<file path="src/rtl/array_heap_if.sv">
// Request/response port of the array heap: one valid/ready request channel
// and a registered single-cycle response pulse.
interface array_heap_if #(
  parameter int MemoryElementWidth = 12,
  parameter int NArea              = 4,
  parameter int NArrays            = 4
);
  localparam int AW = $clog2(NArrays);
  localparam int IW = $clog2(NArea) + 1;

  logic                          req_valid;
  logic                          req_ready;
  logic [2:0]                    req_op;
  logic [AW-1:0]                 req_array;
  logic [IW-1:0]                 req_index;
  logic [MemoryElementWidth-1:0] req_data;
  logic                          resp_valid;
  logic [MemoryElementWidth-1:0] resp_data;
  logic                          resp_error;

  modport master (
    output req_valid, req_op, req_array, req_index, req_data,
    input  req_ready, resp_valid, resp_data, resp_error
  );

  modport slave (
    input  req_valid, req_op, req_array, req_index, req_data,
    output req_ready, resp_valid, resp_data, resp_error
  );
endinterface

</file>
<file path="src/rtl/array_heap.sv">
// Heap of fixed-size array areas: allocate (with zero-fill), free (LIFO reuse),
// indexed write/read, size query and clear, one request in flight at a time.
module array_heap #(
  parameter int MemoryElementWidth = 12,
  parameter int NArea              = 4,
  parameter int NArrays            = 4,
  localparam int AW = $clog2(NArrays),
  localparam int IW = $clog2(NArea) + 1
) (
  input  logic          clock,
  input  logic          reset,
  array_heap_if.slave   bus,
  output logic [AW:0]   in_use,
  output logic [AW:0]   high_water
);

  localparam int W  = MemoryElementWidth;
  localparam int HW = AW + IW - 1;   // heap address width: {handle, index}

  typedef enum logic [1:0] {
    S_IDLE,
    S_CLEAR_AREA,
    S_RESP
  } state_t;

  typedef enum logic [2:0] {
    OP_ALLOC = 3'd0,
    OP_FREE  = 3'd1,
    OP_WRITE = 3'd2,
    OP_READ  = 3'd3,
    OP_SIZE  = 3'd4,
    OP_CLEAR = 3'd5
  } op_t;

  state_t state_q, state_d;

  logic [W-1:0]    heap [NArrays*NArea];
  logic [IW-1:0]   sizes [NArrays];
  logic [NArrays-1:0] live;
  logic [AW-1:0]   freed [NArrays];
  logic [AW:0]     freed_top;

  logic [AW-1:0]   clr_array_q;
  logic [IW-2:0]   clr_cnt_q;
  logic [W-1:0]    resp_data_q;
  logic            resp_error_q;

  // Request decode
  logic            ready;
  logic            accept;
  logic [AW-1:0]   arr;
  logic [IW-1:0]   idx;
  logic [HW-1:0]   elem_addr;
  logic            arr_live;
  logic            alloc_from_stack;
  logic            alloc_fresh;
  logic [AW-1:0]   alloc_handle;
  logic            op_error;
  logic [W-1:0]    op_result;
  logic            clear_last;

  // NOTE: every signal driven in always_comb gets a default first, so no path
  // leaves it unassigned and no latch is inferred.
  always_comb begin
    accept           = bus.req_valid && ready;
    arr              = bus.req_array;
    idx              = bus.req_index;
    elem_addr        = {arr, idx[IW-2:0]};
    arr_live         = live[arr];
    alloc_from_stack = (freed_top != '0);
    alloc_fresh      = (high_water < (AW+1)'(NArrays));
    alloc_handle     = alloc_from_stack ? freed[AW'(freed_top - 1'b1)]
                                        : high_water[AW-1:0];
    clear_last       = (clr_cnt_q == (IW-1)'(NArea - 1));
    op_error         = 1'b1;
    op_result        = '0;
    case (bus.req_op)
      OP_ALLOC: begin
        op_error  = !(alloc_from_stack || alloc_fresh);
        op_result = W'(alloc_handle);
      end
      OP_FREE:  op_error = !arr_live;
      OP_WRITE: op_error = !arr_live || (idx >= IW'(NArea));
      OP_READ: begin
        op_error  = !arr_live || (idx >= sizes[arr]);
        op_result = heap[elem_addr];
      end
      OP_SIZE: begin
        op_error  = !arr_live;
        op_result = W'(sizes[arr]);
      end
      OP_CLEAR: op_error = !arr_live;
      default:  op_error = 1'b1;
    endcase
  end

  // NOTE: sequential state is assigned with non-blocking <= so every register
  // samples its inputs from before the clock edge.
  always_ff @(posedge clock) begin
    if (reset) state_q <= S_IDLE;
    else       state_q <= state_d;
  end

  always_comb begin
    state_d = state_q;
    case (state_q)
      S_IDLE: begin
        if (accept) begin
          if (bus.req_op == OP_ALLOC && !op_error) state_d = S_CLEAR_AREA;
          else                                     state_d = S_RESP;
        end
      end
      S_CLEAR_AREA: if (clear_last) state_d = S_RESP;
      S_RESP:       state_d = S_IDLE;
      default:      state_d = S_IDLE;
    endcase
  end

  // Response fields read as zero outside the response cycle.
  always_comb begin
    ready          = (state_q == S_IDLE) && !reset;
    bus.req_ready  = ready;
    bus.resp_valid = (state_q == S_RESP);
    bus.resp_data  = (state_q == S_RESP) ? resp_data_q : '0;
    bus.resp_error = (state_q == S_RESP) && resp_error_q;
  end

  // Bookkeeping: bitmap, sizes, free stack pointer, counters, response latch.
  always_ff @(posedge clock) begin
    if (reset) begin
      live         <= '0;
      freed_top    <= '0;
      in_use       <= '0;
      high_water   <= '0;
      clr_array_q  <= '0;
      clr_cnt_q    <= '0;
      resp_data_q  <= '0;
      resp_error_q <= 1'b0;
      for (int k = 0; k < NArrays; k++) sizes[k] <= '0;
    end else begin
      if (accept) begin
        resp_data_q  <= op_error ? '0 : op_result;
        resp_error_q <= op_error;
      end
      if (accept && !op_error) begin
        case (bus.req_op)
          OP_ALLOC: begin
            live[alloc_handle]  <= 1'b1;
            sizes[alloc_handle] <= '0;
            in_use              <= in_use + 1'b1;
            if (alloc_from_stack) freed_top  <= freed_top - 1'b1;
            else                  high_water <= high_water + 1'b1;
            clr_array_q <= alloc_handle;
            clr_cnt_q   <= '0;
          end
          OP_FREE: begin
            live[arr] <= 1'b0;
            freed_top <= freed_top + 1'b1;
            in_use    <= in_use - 1'b1;
          end
          OP_WRITE: begin
            if ((idx + IW'(1)) > sizes[arr]) sizes[arr] <= idx + IW'(1);
          end
          OP_CLEAR: sizes[arr] <= '0;
          default: ;
        endcase
      end
      if (state_q == S_CLEAR_AREA) clr_cnt_q <= clr_cnt_q + 1'b1;
    end
  end

  // NOTE: heap and free-stack storage carry no reset; a live bit or the stack
  // pointer guards every read, and allocation zero-fills the area.
  always_ff @(posedge clock) begin
    if (accept && !op_error && bus.req_op == OP_WRITE)
      heap[elem_addr] <= bus.req_data;
    else if (state_q == S_CLEAR_AREA)
      heap[{clr_array_q, clr_cnt_q}] <= '0;
    if (accept && !op_error && bus.req_op == OP_FREE)
      freed[freed_top[AW-1:0]] <= arr;
  end

endmodule

</file>
<file path="src/flat_wrapper.sv">
// flat-port wrapper written by rule: the top's interface ports become plain ports
module array_heap_flat 
#(
  parameter int MemoryElementWidth = 12,
  parameter int NArea              = 4,
  parameter int NArrays            = 4,
  localparam int AW = $clog2(NArrays),
  localparam int IW = $clog2(NArea) + 1
)
  (clock, reset, in_use, high_water, bus_req_valid, bus_req_op, bus_req_array, bus_req_index, bus_req_data, bus_req_ready, bus_resp_valid, bus_resp_data, bus_resp_error);
  array_heap_if #(.MemoryElementWidth(MemoryElementWidth), .NArea(NArea), .NArrays(NArrays)) bus_i ();
  input  logic clock;
  input  logic reset;
  output logic [AW:0] in_use;
  output logic [AW:0] high_water;
  input wire logic [$bits(bus_i.req_valid)-1:0] bus_req_valid;
  input wire logic [$bits(bus_i.req_op)-1:0] bus_req_op;
  input wire logic [$bits(bus_i.req_array)-1:0] bus_req_array;
  input wire logic [$bits(bus_i.req_index)-1:0] bus_req_index;
  input wire logic [$bits(bus_i.req_data)-1:0] bus_req_data;
  output wire logic [$bits(bus_i.req_ready)-1:0] bus_req_ready;
  output wire logic [$bits(bus_i.resp_valid)-1:0] bus_resp_valid;
  output wire logic [$bits(bus_i.resp_data)-1:0] bus_resp_data;
  output wire logic [$bits(bus_i.resp_error)-1:0] bus_resp_error;
  assign bus_i.req_valid = bus_req_valid;
  assign bus_i.req_op = bus_req_op;
  assign bus_i.req_array = bus_req_array;
  assign bus_i.req_index = bus_req_index;
  assign bus_i.req_data = bus_req_data;
  assign bus_req_ready = bus_i.req_ready;
  assign bus_resp_valid = bus_i.resp_valid;
  assign bus_resp_data = bus_i.resp_data;
  assign bus_resp_error = bus_i.resp_error;
  array_heap #(.MemoryElementWidth(MemoryElementWidth), .NArea(NArea), .NArrays(NArrays)) u_core (.clock(clock), .reset(reset), .bus(bus_i), .in_use(in_use), .high_water(high_water));
endmodule
</file>
<file path="config.mk">
export PLATFORM = ihp-sg13g2
export DESIGN_NAME = array_heap_flat
export DESIGN_NICKNAME = d
export VERILOG_FILES = /design/src/rtl/array_heap_if.sv /design/src/rtl/array_heap.sv /design/src/flat_wrapper.sv
export SDC_FILE = /design/constraint.sdc
export NUM_CORES = 1
export LEC_CHECK = 0
export CORE_AREA = 24 24 281 335
export CTS_BUF_LIST = sg13g2_buf_8
export DETAILED_ROUTE_END_ITERATION = 12
export DIE_AREA = 0 0 305 359
export DONT_BUFFER_PORTS = 1
export GPL_TIMING_DRIVEN = 0
export PLACE_DENSITY = 0.48
export SLEW_MARGIN = 20
export SYNTH_ARGS = -nofsm -noshare
export SYNTH_HDL_FRONTEND = slang
export SYNTH_SLANG_ARGS = --single-unit
</file>
<file path="constraint.sdc">
create_clock -name clock -period 2.6 [get_ports clock]
set_input_delay 0.39 -clock clock [delete_from_list [all_inputs] [get_ports clock]]
set_output_delay 0.39 -clock clock [all_outputs]
set_load 0.05 [all_outputs]
</file>
# After elaboration in Yosys (flattened, before gate mapping)
# Memory sizes are Yosys's and may differ from the RTL's.
# Index checks and enable logic that the tools add are counted.
[classes]
n_lt_le_gt_ge = 8
n_eq_ne = 11
bitwise = 5
add_sub_neg = 7
reduce_logical = 32
n_mux = 54
[op_table]
columns = ["cell", "count"]
rows = [
  ["12-bit 2-to-1 mux", 3],
  ["12-bit one-hot mux with 3 select lines", 1],
  ["1-bit 2-to-1 mux", 28],
  ["2-bit 2-to-1 mux", 9],
  ["3-bit by 1-bit adder with 3-bit output, second input constant", 4],
  ["3-bit 2-to-1 mux", 4],
  ["3-bit one-hot mux with 2 select lines", 2],
  ["12-bit OR reduction", 1],
  ["1-bit logical AND", 9],
  ["3-bit OR reduction", 3],
  ["4-bit one-hot mux with 2 select lines", 1],
  ["2-bit AND reduction", 4],
  ["3-bit by 2-bit == test with 1-bit output, second input constant", 2],
  ["3-bit == test, second input constant", 2],
  ["2-bit by 3-bit < comparator with 1-bit output, second input constant", 2],
  ["2-bit by 1-bit inequality test with 1-bit output, second input constant", 3],
  ["3-bit AND reduction", 2],
  ["2-bit nonzero test", 3],
  ["3-bit by 1-bit subtractor with 3-bit output, second input constant", 2],
  ["4-bit bitwise AND", 1],
  ["1-bit demux with 2-bit select", 2],
  ["2-bit == test, second input constant", 2],
  ["2-bit by 1-bit >= comparator with 1-bit output, second input constant", 2],
  ["1-bit logical NOT", 4],
  ["other kinds (19)", 21],
]
[word_totals]
ram_bits = 212
register_bits = 32
mem_count = 3
out_inout_bits = 21
input_bits = 23
[mem_list]
columns = ["memory", "depth", "width", "rd", "rd_ports_with_merged_regs", "wr", "line_no", "source"]
rows = [
  ["u_core.heap", 16, 12, 1, 0, 1, "array_heap.sv:37", "logic [W-1:0] heap [NArrays*NArea];"],
  ["u_core.sizes", 4, 3, 1, 0, 4, "array_heap.sv:38", "logic [IW-1:0] sizes [NArrays];"],
  ["u_core.freed", 4, 2, 1, 0, 1, "array_heap.sv:40", "logic [AW-1:0] freed [NArrays];"],
]

# Depth between registers and ports, before layout
# Gate-level depths: netlist (run 1).
[depth]
ltp_word = 13
ltp_mapped = 11
depth_no_buf = 7

# Worst setup path before layout (run 1)
# Ideal clock, no wire load.
[synth_path]
path_kind = "input-to-reg"
from = "in reset"
to = "mem u_core.sizes[3][1] (netlist name)"
arrival_ps = 1892
path_slack_ps = 586
required_time_ps = 2478
path_stages = 10
setup_ps = 122
path_buffers = 3
path_cell_list = "buf_4 nor3_2 and3_1 o21ai_1 buf_4 a221oi_1 buf_2 nand4_1 o21ai_1 mux2_1"
[synth_rtl]
columns = ["element", "line_no", "source"]
rows = [
  ["from (decl)", "flat_wrapper.sv:13", "input logic reset;"],
  ["to (decl)", "array_heap.sv:38", ""],
]

# Final worst setup path (run 1)
[layout_path]
from = "in bus_req_index[0]"
to = "mem u_core.heap[7][4] (netlist name)"
[layout_between]
elab_chain_len = 10
elab_cells_between_ends = 16
classes_between = "order compare: 2; mux: 8; reduce/logical: 6"
[layout_rtl]
columns = ["element", "line_no", "source"]
rows = [
  ["from (decl)", "flat_wrapper.sv:19", "input wire logic [$bits(bus_i.req_index)-1:0] bus_req_index;"],
  ["3-bit >= comparator (on tied branches)", "array_heap.sv:83, array_heap.sv:85", ""],
  ["1-bit logical OR (on tied branches)", "array_heap.sv:83, array_heap.sv:85", ""],
  ["1-bit one-hot mux with 4 select lines", "array_heap.sv:77", "case (bus.req_op)"],
  ["1-bit logical NOT", "array_heap.sv:175", "if (accept && !op_error && bus.req_op == OP_WRITE)"],
  ["1-bit logical AND (2 in a row)", "array_heap.sv:175", ""],
  ["1-bit 2-to-1 mux", "array_heap.sv:175", ""],
  ["1-bit 2-to-1 mux (implied by the code)", "array_heap.sv:178", "heap[{clr_array_q, clr_cnt_q}] <= '0;"],
  ["12-bit OR reduction (no source line)", "--", ""],
  ["12-bit 2-to-1 mux (no source line) (tied with other cells)", "--", ""],
  ["to (decl)", "array_heap.sv:37", ""],
]
# Parallel ways exist; a longest one is shown, timed or not.

==> results of run 1 <==
==> metrics by stage <==
| step | hold WS (ns) | power (mW) | util | TNS (ns) | instances |
|---|---|---|---|---|---|
| 6_report | 0.273 | 7.66 | 0.320 | 0 | 1495 |
| 5_1_grt | 0.244 | 7.85 | 0.320 | 0 | 1495 |
| 4_1_cts | 0.240 | 7.67 | 0.320 | 0 | 1495 |
| 3_5_place_dp | 0.276 | 5.52 | 0.307 | -6.24 | 1452 |
| 3_3_place_gp | 0.272 | 5.51 | 0.301 | 0 | 1380 |
| 2_1_floorplan | 0.262 | 5.41 | - | 0 | 1380 |
==> worst paths after layout <==
kind / startpoint / endpoint / slack [ns]
max: bus_req_index[0] / u_core.heap[7][4] / 0.08
min: bus_req_data[5] / u_core.heap[1][5] / 0.27
max reg2reg: u_core.state_q[0] / u_core.heap[7][4] / 0.09
min reg2reg: u_core.heap[14][6] / u_core.heap[14][6] / 0.28
==> flip-flops by register name (all words and copies together) (netlist names), 3 cells and up <==
register,cells
u_core.freed,8
u_core.freed_top,3
u_core.heap,192
u_core.high_water,3
u_core.in_use,3
u_core.live,4
u_core.resp_data_q,12
u_core.sizes,12
==> worst register-to-register path, delay by kind of cell (launching register included) <==
| family | cells | stage delay [ns] |
|---|---|---|
| simple gates | 3 | 0.99 |
| flops | 1 | 0.18 |
| compound gates | 3 | 0.46 |
| buf+inv | 4 | 0.75 |
==> power groups by stage <==
stage	Combinational, mW	Sequential, mW	Clock (mW)
2_1_floorplan	0.270	5.14	0
3_3_place_gp	0.360	5.15	0
4_1_cts	0.377	5.09	2.20
3_5_place_dp	0.377	5.15	0
6_report	0.384	5.09	2.19
5_1_grt	0.409	5.09	2.36
==> cells by family after synthesis <==
group / count (synthesis)
simple gates: 427
compound gates: 262
flops: 244
buf+inv: 106
mux: 91
xor+xnor: 6
other cells: 1
==> repair_timing <==
item / in CTS / in global routing
endpoints found under the setup margin: 0 / 7
setup buffers: 0 / 0
gates resized for setup: 0 / 1
hold buffers: 0 / 0
==> metal layers <==
| layer | track usage | vias to the layer above | routed length (microns) |
|---|---|---|---|
| Metal1 | - | 4743 | - |
| Metal2 | 0.170 | 4710 | 29600 |
| Metal3 | 0.121 | 276 | 28800 |
| Metal4 | 0.00204 | 20 | 2260 |
| Metal5 | 0 | - | 146 |
==> cell usage in the layout (no fill, tap or decap), types with 25 or more instances in the layout <==
cell type and instances:
sg13g2_buf_2 25, sg13g2_buf_1 129, sg13g2_buf_8 46, sg13g2_o21ai_1 214
sg13g2_mux2_1 28, sg13g2_nand2_1 229, sg13g2_tiehi 244, sg13g2_mux4_1 63
sg13g2_nor2_1 39, sg13g2_nand3_1 58, sg13g2_dfrbpq_1 244
==> cell type report <==
| type | instances | share of cell area |
|---|---|---|
| Timing Repair Buffer | 72 | 0.0209 |
| Multi-Input combinational cell | 786 | 0.355 |
| Clock inverter | 2 | 0.000577 |
| Sequential cell | 244 | 0.475 |
| Tie cell | 244 | 0.0704 |
| Clock buffer | 41 | 0.0385 |
| Inverter | 12 | 0.00260 |
| Buffer | 94 | 0.0366 |
==> reports/qor.csv, run 1 <==
metric,value,unit
grt_usage,0.0719,
outcome,finished clean,
worst_setup_path_end_kind,register,
initial_core_util,0.278,
design.core.area,0.0786,sq mm
report.final.hold_viol_count,0,
route.detailed.wl_per_inst,40.7,microns
yosys-top-cells-area,"sg13g2_dfrbpq_1 55%, sg13g2_mux4_1 11%, sg13g2_o21ai_1 8.9%, sg13g2_nand2_1 7.6%, sg13g2_nand3_1 2.4%",
grt-ovfl-total,0,
antenna_found_initial,0,
seqCellArea,0.0120,sq mm
cellPowerDensity,305,mW/mm^2
synth_seq_area_share,0.547,
critical_path.cell_chain,buf_1 -> buf_2 -> buf_1 -> buf_2 -> buf_1 -> and2_1 -> buf_1 -> buf_1 -> nand3_1 -> o21ai_1,
synth_flop_cell,sg13g2_dfrbpq_1,
setup_violations,0,
cts-root-buf,sg13g2_buf_8,
switching_share,0.162,
post_drt_via_cell_ratio,6.52,
multi_input_comb_area,0.00893,sq mm
r2r_cells,10,
post-route-drc-count,0,
critical_path.top_delay_family,buffers and inverters,
p_int,6.42,mW
timing.critical_path.buf_inv,7,
clock_tree_sinks,244,
power.combinational.fraction,0.050,
drt.antenna.violating_nets,0,
yosysTopAreaCell,sg13g2_dfrbpq_1,
fin_nets,1517,
timing.critical_path.slowest_stage_cell,sg13g2_buf_1,
xor_and_xnor_area_share_after_synthesis,0.00398,
n_diodes,0,
peak_vdd_ir,3710,uV
tritoncts,done,
place_hpwl,46200,microns
crit_type,in2reg,
grt_pass1_vias,9582,
p_switching,1.24,mW
nFillCells,5187,
cts_max_level,3,
synth.lib_cells_used.distinct,34,
post-route-min-period,2.52,ns
worst_slew_pin_slew,0.591,ns
cts-root-to-sink-buffers,3,
layout_worst_path_cycle_share,0.969,
clkSlewWorstSetupHoldPaths,0.03,ns
die_width,305,microns
routabilityCongestion,0.494,
tap_cells,0,
worst_hold_path_type,in2reg,
avg_synthesized_cell_area,19.2,sq um
synth_compound_gate_area_share,0.112,
synth_common_cells,"244 x sg13g2_dfrbpq_1, 229 x sg13g2_nand2_1, 214 x sg13g2_o21ai_1",
grt_first_pass_wirelength,84300,microns
final.setup_skew,0.00821,ns
dpl_cell_area,0.0242,sq mm
cp_data_required_time,2.74,ns
critical_path.most_common_cell,sg13g2_buf_1,
clock_latency,0.29,ns
synth-seq-cells,244,
numCtsBuffers,40,
p_seq_frac,0.665,
synth_top_cell_area_share,0.547,
top_level_ports,44,
pre_cts_ws,-0.249,ns
post_synth_instance_area,0.0219,sq mm
yosys.area_share.simple,0.159,
synth.mux.area_fraction,0.133,
power.leakage,3430,nW
max_freq,397,MHz
power_frac_clock,0.285,
stage_delay_of_the_slowest_cell_on_the_critical_path,0.45,ns
rows,81,
drt-pass1-iter-count,5,
worst_slew_margin_relative_to_its_limit,0.764,
synthesis.yosys.warnings,1,
die_y,359,microns
fanout_violations,0,
finalInstanceArea,0.0251,sq mm
maxcap_violations,0,
routed_wl,60800,microns
count_of_final_max_slew_check_failures,0,
port-buffer-count,0,
timing.critical_path.fanout_max,8,
critPathLaunchType,input pin,
grt_start_max_net_pins,9,
proportion_of_layout_cells_with_a_drive_suffix_above_1,0.0589,
syn-instance-count,1137,
synthToLayoutAreaGrowth,14.9,%
die_area,0.109,sq mm
fin_ws,0.0806,ns
path_depth,10,
whs_path_depth,2,
routed-via-count,9749,
setup_repair_after_global_routing_missed_its_margin,false,
yosys.cell_count.top_type,sg13g2_dfrbpq_1,
worst_ep_arrival_time,2.66,ns
dominant_combinational_cell_family_by_area_after_synthesis,simple AND/OR/NAND/NOR gates,
drt_iter0_markers,636,
Note: power is estimated with default switching activity, not from simulation.
==> run 2: changes to the inputs <==
--- a/config.mk
+++ b/config.mk
@@ -5,13 +5,13 @@
 export SDC_FILE = /design/constraint.sdc
 export NUM_CORES = 1
 export LEC_CHECK = 0
-export CORE_AREA = 24 24 281 335
+export CORE_AREA = 24 24 208 247
 export CTS_BUF_LIST = sg13g2_buf_8
 export DETAILED_ROUTE_END_ITERATION = 12
-export DIE_AREA = 0 0 305 359
+export DIE_AREA = 0 0 232 271
 export DONT_BUFFER_PORTS = 1
 export GPL_TIMING_DRIVEN = 0
-export PLACE_DENSITY = 0.48
+export PLACE_DENSITY = 0.79
 export SLEW_MARGIN = 20
 export SYNTH_ARGS = -nofsm -noshare
 export SYNTH_HDL_FRONTEND = slang
==> run 2 against run 1 <==
- register-to-register slack improved by 0.10 ns
- cell area barely moved
- maximum frequency rose by 1.8%
- via count rose by 3.2%
- total power fell by 0.89%
- wire length fell by 11%
==> reports/qor.csv, run 2 (synthesized netlist as in run 1, its figures left out) <==
metric,value,unit,change
multi_input_comb_area,0.00893,sq mm,unchanged
path_depth,11,,+1
worst_slew_pin_slew,0.545,ns,-0.0455 ns
place.detailed.instances,1452,,unchanged
drt_iter0_markers,869,,+37%
nFillCells,2004,,-61%
finalInstanceArea,0.0251,sq mm,about the same
grt_first_pass_wirelength,77900,microns,-7.6%
routed_wl,53800,microns,-11%
peak_vdd_ir,3720,uV,+0.38%
cp_data_required_time,2.75,ns,about the same
grt-ovfl-total,0,,unchanged
final.setup_skew,0.00868,ns,+0.000468 ns
setup_repair_after_global_routing_missed_its_margin,false,,
count_of_final_max_slew_check_failures,0,,unchanged
critical_path.top_delay_family,buffers and inverters,,
metal4_wirelength,5220,microns,+130%
post-layout-total-power,7.59,mW,-0.89%
post_drt_via_cell_ratio,6.73,,+3.3%
proportion_of_layout_cells_with_a_drive_suffix_above_1,0.0576,,-0.00130
most-common-layout-cells,"244 x sg13g2_dfrbpq_1, 244 x sg13g2_tiehi, 229 x sg13g2_nand2_1, 214 x sg13g2_o21ai_1, 130 x sg13g2_buf_1",,
fanout_violations,0,,unchanged
clkSlewWorstSetupHoldPaths,0.03,ns,about the same
cellPowerDensity,302,mW/mm^2,-0.87%
seqCellArea,0.0120,sq mm,unchanged
outcome,finished clean,,
route.detailed.wl_per_inst,36.0,microns,-11%
timing.critical_path.fanout_max,8,,unchanged
power.leakage,1070,nW,-69%
post_cts_resized,0,,unchanged
port-buffer-count,0,,unchanged
timing.critical_path.buf_inv,7,,unchanged
design.core.area,0.0403,sq mm,-49%
grt_start_max_net_pins,9,,unchanged
max_freq,404,MHz,+1.8%
largest_register_ff_count,192,,unchanged
worst_ep_arrival_time,2.63,ns,-0.03 ns
post-route-drc-count,0,,unchanged
antenna_found_initial,0,,unchanged
initial_core_util,0.543,,+0.264
whs_path_depth,2,,unchanged
tritoncts,done,,
synthToLayoutAreaGrowth,14.9,%,about the same
cts-root-to-sink-buffers,3,,unchanged
finalSetupTns,0,ns,unchanged
post-route-min-period,2.47,ns,-0.0457 ns
place_hpwl,41800,microns,-9.4%
drt.antenna.violating_nets,0,,unchanged
grt_pass1_vias,9786,,+2.1%
hold_buffers,0,,unchanged
fin_nets,1517,,unchanged
routabilityCongestion,0.516,,+4.5%
setup.worst_path.start,bus_req_index[1],,
die_area,0.0629,sq mm,-43%
clock_latency,0.28,ns,about the same
finish.cell_count_without_fillers,1494,,-0.067%
critical_path.cell_chain,buf_1 -> buf_2 -> buf_1 -> buf_1 -> buf_1 -> buf_1 -> buf_1 -> mux4_1 -> mux4_1 -> a22oi_1 -> nor2_1,,
drt-pass1-iter-count,5,,unchanged
setup_violations,0,,unchanged
clock_tree_sinks,244,,unchanged
numCtsBuffers,40,,unchanged
stage_delay_of_the_slowest_cell_on_the_critical_path,0.36,ns,-0.09 ns
die_y,271,microns,-25%
layout_worst_path_cycle_share,0.951,,-0.0176
cts-root-buf,sg13g2_buf_8,,
maxcap_violations,0,,unchanged
worst_slew_margin_relative_to_its_limit,0.783,,+0.0181
grt_usage,0.112,,+0.0396
wl_metal2,25700,microns,-13%
worst_hold_path_type,in2reg,,
die_width,232,microns,-24%
worst_setup_path_end_kind,register,,
cts_max_level,3,,unchanged
metal3_length,22900,microns,-21%
critPathLaunchType,input pin,,
n_diodes,0,,unchanged
reg_top3,"u_core.heap x192, u_core.resp_data_q x12, u_core.sizes x12",,
crit_type,in2reg,,
cts.repair_timing.setup_buffer_count,0,,unchanged
r2r_cells,11,,+1
timing.critical_path.slowest_stage_cell,sg13g2_buf_1,,
top_register,u_core.heap,,
routed-via-count,10100,,+3.2%
top_level_ports,44,,unchanged
holdCritStartpoint,bus_req_data[6],,
dpl_cell_area,0.0242,sq mm,unchanged
critical_path.most_common_cell,sg13g2_buf_1,,
tap_cells,0,,unchanged
reg2reg_from,u_core.state_q[0],,
rows,58,,-28%
report.final.hold_viol_count,0,,unchanged
-- run 2: cell types whose count changed in the layout (fill, tap and decap cells not counted) --
cell / before / now
sg13g2_buf_1: 129 / 130
sg13g2_inv_4: 0 / 1
sg13g2_inv_2: 2 / 0
sg13g2_buf_2: 25 / 24
-- run 2: layout make-up --
class / count / share of cell area
sequential: 244 / 0.476
inverter: 12 / 0.00260
clock buffer: 41 / 0.0385
multi-input combinational: 786 / 0.355
timing repair buffer: 72 / 0.0208
tie: 244 / 0.0705
clock inverter: 1 / 0.000433
buffer: 94 / 0.0366
-- run 2: final timing paths --
kind                                 end  slack (ns)
setup / recovery  u_core.resp_data_q[10]        0.13
hold / removal        u_core.heap[14][6]        0.27
setup reg to reg       u_core.heap[8][7]        0.19
hold reg to reg       u_core.heap[11][7]        0.28
-- run 2: routing by layer --
layer   GRT usage  vias to the layer above  part of all wire
Metal1          -                     4731                 -
Metal2      0.278                     4802              0.48
Metal3      0.165                      524              0.42
Metal4     0.0173                        4             0.097
Metal5          0                        -           0.00039
-- run 2: power by group --
group / switching, mW / internal, mW
Sequential: 0.00632 / 5.09
Combinational: 0.215 / 0.161
Clock: 0.954 / 1.17
-- run 2: stage by stage --
step / setup WS (ns) / hold WS, ns / utilization
2_1_floorplan: 0.586 / 0.262 / -
3_3_place_gp: 0.256 / 0.271 / 0.586
3_5_place_dp: -0.128 / 0.276 / 0.599
4_1_cts: 0.168 / 0.257 / 0.624
5_1_grt: 0.0684 / 0.253 / 0.624
6_report: 0.126 / 0.272 / 0.624
==> run 3: changes to the inputs <==
--- a/config.mk
+++ b/config.mk
@@ -11,7 +11,7 @@
 export DIE_AREA = 0 0 232 271
 export DONT_BUFFER_PORTS = 1
 export GPL_TIMING_DRIVEN = 0
-export PLACE_DENSITY = 0.79
+export PLACE_DENSITY_LB_ADDON = 0.1
 export SLEW_MARGIN = 20
 export SYNTH_ARGS = -nofsm -noshare
 export SYNTH_HDL_FRONTEND = slang
==> run 3 against run 2 <==
- maximum frequency rose by 0.96%
- sequential power barely moved
- total power rose by 0.29%
- sequential share of layout area did not move
- global-route usage rose by 0.39 points
- register-to-register slack got worse by 0.04 ns
- core utilization did not move
- combinational power barely moved
- critical path type is now reg2reg
- critical endpoint is now u_core.heap[5][7]
- largest cell class unchanged
- largest power group unchanged
==> reports/qor.csv, run 3 (synthesized netlist as in run 1, its figures left out) <==
metric,value,unit,change
top_level_ports,44,,unchanged
fanout_violations,0,,unchanged
largest_register_ff_count,192,,unchanged
crit_type,reg2reg,,
peak_vdd_ir,4290,uV,+15%
ff_to_ff_setup_slack,0.15,ns,-0.04 ns
numCtsBuffers,40,,unchanged
cts-root-buf,sg13g2_buf_8,,
metal4_wirelength,4580,microns,-12%
clock_latency,0.28,ns,about the same
post-route-min-period,2.45,ns,-0.0236 ns
synthToLayoutAreaGrowth,14.9,%,unchanged
most-common-layout-cells,"244 x sg13g2_dfrbpq_1, 244 x sg13g2_tiehi, 229 x sg13g2_nand2_1, 214 x sg13g2_o21ai_1, 130 x sg13g2_buf_1",,
grt-ovfl-total,0,,unchanged
fin_ws,0.150,ns,+0.0236 ns
grt_first_pass_wirelength,79000,microns,+1.4%
drt_iter0_markers,939,,+8.1%
worst_hold_path.endpoint,u_core.heap[12][4],,
post_drt_via_cell_ratio,6.57,,-2.4%
die_y,271,microns,unchanged
r2r_cells,11,,unchanged
routed_wl,55600,microns,+3.3%
report.final.hold_viol_count,0,,unchanged
power.leakage,1070,nW,-0.26%
antenna_found_initial,0,,unchanged
critPathLaunchType,register,,
tap_cells,0,,unchanged
routabilityCongestion,0.507,,-1.7%
top_register,u_core.heap,,
die_area,0.0629,sq mm,unchanged
count_of_final_max_slew_check_failures,0,,unchanged
post_cts_resized,0,,unchanged
finalSetupTns,0,ns,unchanged
grt_start_max_net_pins,9,,unchanged
maxcap_violations,0,,unchanged
setup_violations,0,,unchanged
initial_core_util,0.543,,unchanged
setup_repair_after_global_routing_missed_its_margin,false,,
timing.critical_path.fanout_max,8,,unchanged
pre_cts_ws,-0.106,ns,+0.0221 ns
reg2reg_from,u_core.state_q[0],,
worst_hold_path_type,in2reg,,
holdCritStartpoint,bus_req_data[4],,
port-buffer-count,0,,unchanged
drt.antenna.violating_nets,0,,unchanged
grt_pass1_vias,9803,,+0.17%
tritoncts,done,,
cts.repair_timing.setup_buffer_count,0,,unchanged
place_hpwl,42600,microns,+1.8%
worst_ep_arrival_time,2.59,ns,-0.04 ns
cts-root-to-sink-buffers,3,,unchanged
drt-pass1-iter-count,7,,+2
final.setup_skew,0.00868,ns,+0.00000574 ns
post-route-drc-count,0,,unchanged
max_freq,408,MHz,+0.96%
post-layout-total-power,7.61,mW,+0.29%
design.core.area,0.0403,sq mm,unchanged
wl_metal2,26000,microns,+1.2%
reg_top3,"u_core.heap x192, u_core.resp_data_q x12, u_core.sizes x12",,
proportion_of_layout_cells_with_a_drive_suffix_above_1,0.0576,,unchanged
rows,58,,unchanged
clkSlewWorstSetupHoldPaths,0.03,ns,about the same
worst_slew_margin_relative_to_its_limit,0.778,,-0.00432
metal3_length,24800,microns,+8.3%
die_width,232,microns,unchanged
worst_slew_pin_slew,0.556,ns,+0.0108 ns
routed-via-count,9819,,-2.4%
worst_setup_path_end_kind,register,,
worstReg2RegEnd,u_core.heap[5][7],,
n_diodes,0,,unchanged
fin_nets,1517,,unchanged
grt_usage,0.115,,+0.00387
layout_worst_path_cycle_share,0.942,,-0.00908
outcome,finished clean,,
cp_data_required_time,2.74,ns,about the same
clock_tree_sinks,244,,unchanged
whs_path_depth,2,,unchanged
cts_max_level,3,,unchanged
route.detailed.wl_per_inst,37.2,microns,+3.3%
cellPowerDensity,303,mW/mm^2,+0.29%
## run 3: metal layers
metal   track usage  part of all wire
Metal5            0            0.0040
Metal4       0.0153             0.082
Metal3        0.185              0.45
Metal2        0.273              0.47
## run 3: layout make-up
class / instances / area, sq um
Inverter: 12 / 65.3
Clock inverter: 1 / 10.9
Buffer: 94 / 920
Multi-Input combinational cell: 786 / 8930
Fill cell: 2017 / 15200
Timing Repair Buffer: 72 / 523
Clock buffer: 41 / 967
Tie cell: 244 / 1770
Sequential cell: 244 / 12000
## run 3: power breakdown
group / internal, mW / total, mW / switching (mW)
Sequential: 5.09 / 5.09 / 0.00643
Clock: 1.17 / 2.14 / 0.975
Combinational: 0.162 / 0.378 / 0.216
Total: 6.42 / 7.61 / 1.20
## run 3: worst max path at each step
stage | start | endpoint | slack (ns)
2_1_floorplan | reset | u_core.sizes[3][1] | 0.59
3_3_place_gp | reset | u_core.heap[7][4] | 0.19
3_5_place_dp | bus_req_index[1] | u_core.resp_data_q[10] | -0.11
4_1_cts | u_core.state_q[0] | u_core.heap[5][7] | 0.15
5_1_grt | u_core.state_q[0] | u_core.heap[7][4] | 0.005
6_report | u_core.state_q[0] | u_core.heap[5][7] | 0.15
## run 3: timing repair
action,in CTS,in global routing
hold buffers,0,0
setup endpoints to repair,0,1
hold endpoints to repair,0,0
## run 3: critical path, stage by stage (launching register included)
cell	delay, ns
sg13g2_dfrbpq_1	0.18
sg13g2_buf_8	0.08
sg13g2_nor3_2	0.40
sg13g2_and3_1	0.22
sg13g2_o21ai_1	0.05
sg13g2_buf_4	0.10
sg13g2_a21oi_2	0.21
sg13g2_and2_1	0.20
sg13g2_buf_8	0.10
sg13g2_buf_1	0.22
sg13g2_nand3_1	0.37
sg13g2_o21ai_1	0.16
## run 3: metrics by stage
step	instance area, sq um	hold WS (ns)	util	std cells
2_1_floorplan	23600	0.262	-	1380
3_3_place_gp	23600	0.271	0.586	1380
3_5_place_dp	24200	0.275	0.599	1452
4_1_cts	25100	0.262	0.624	1494
5_1_grt	25100	0.265	0.624	1494
6_report	25100	0.276	0.624	1494
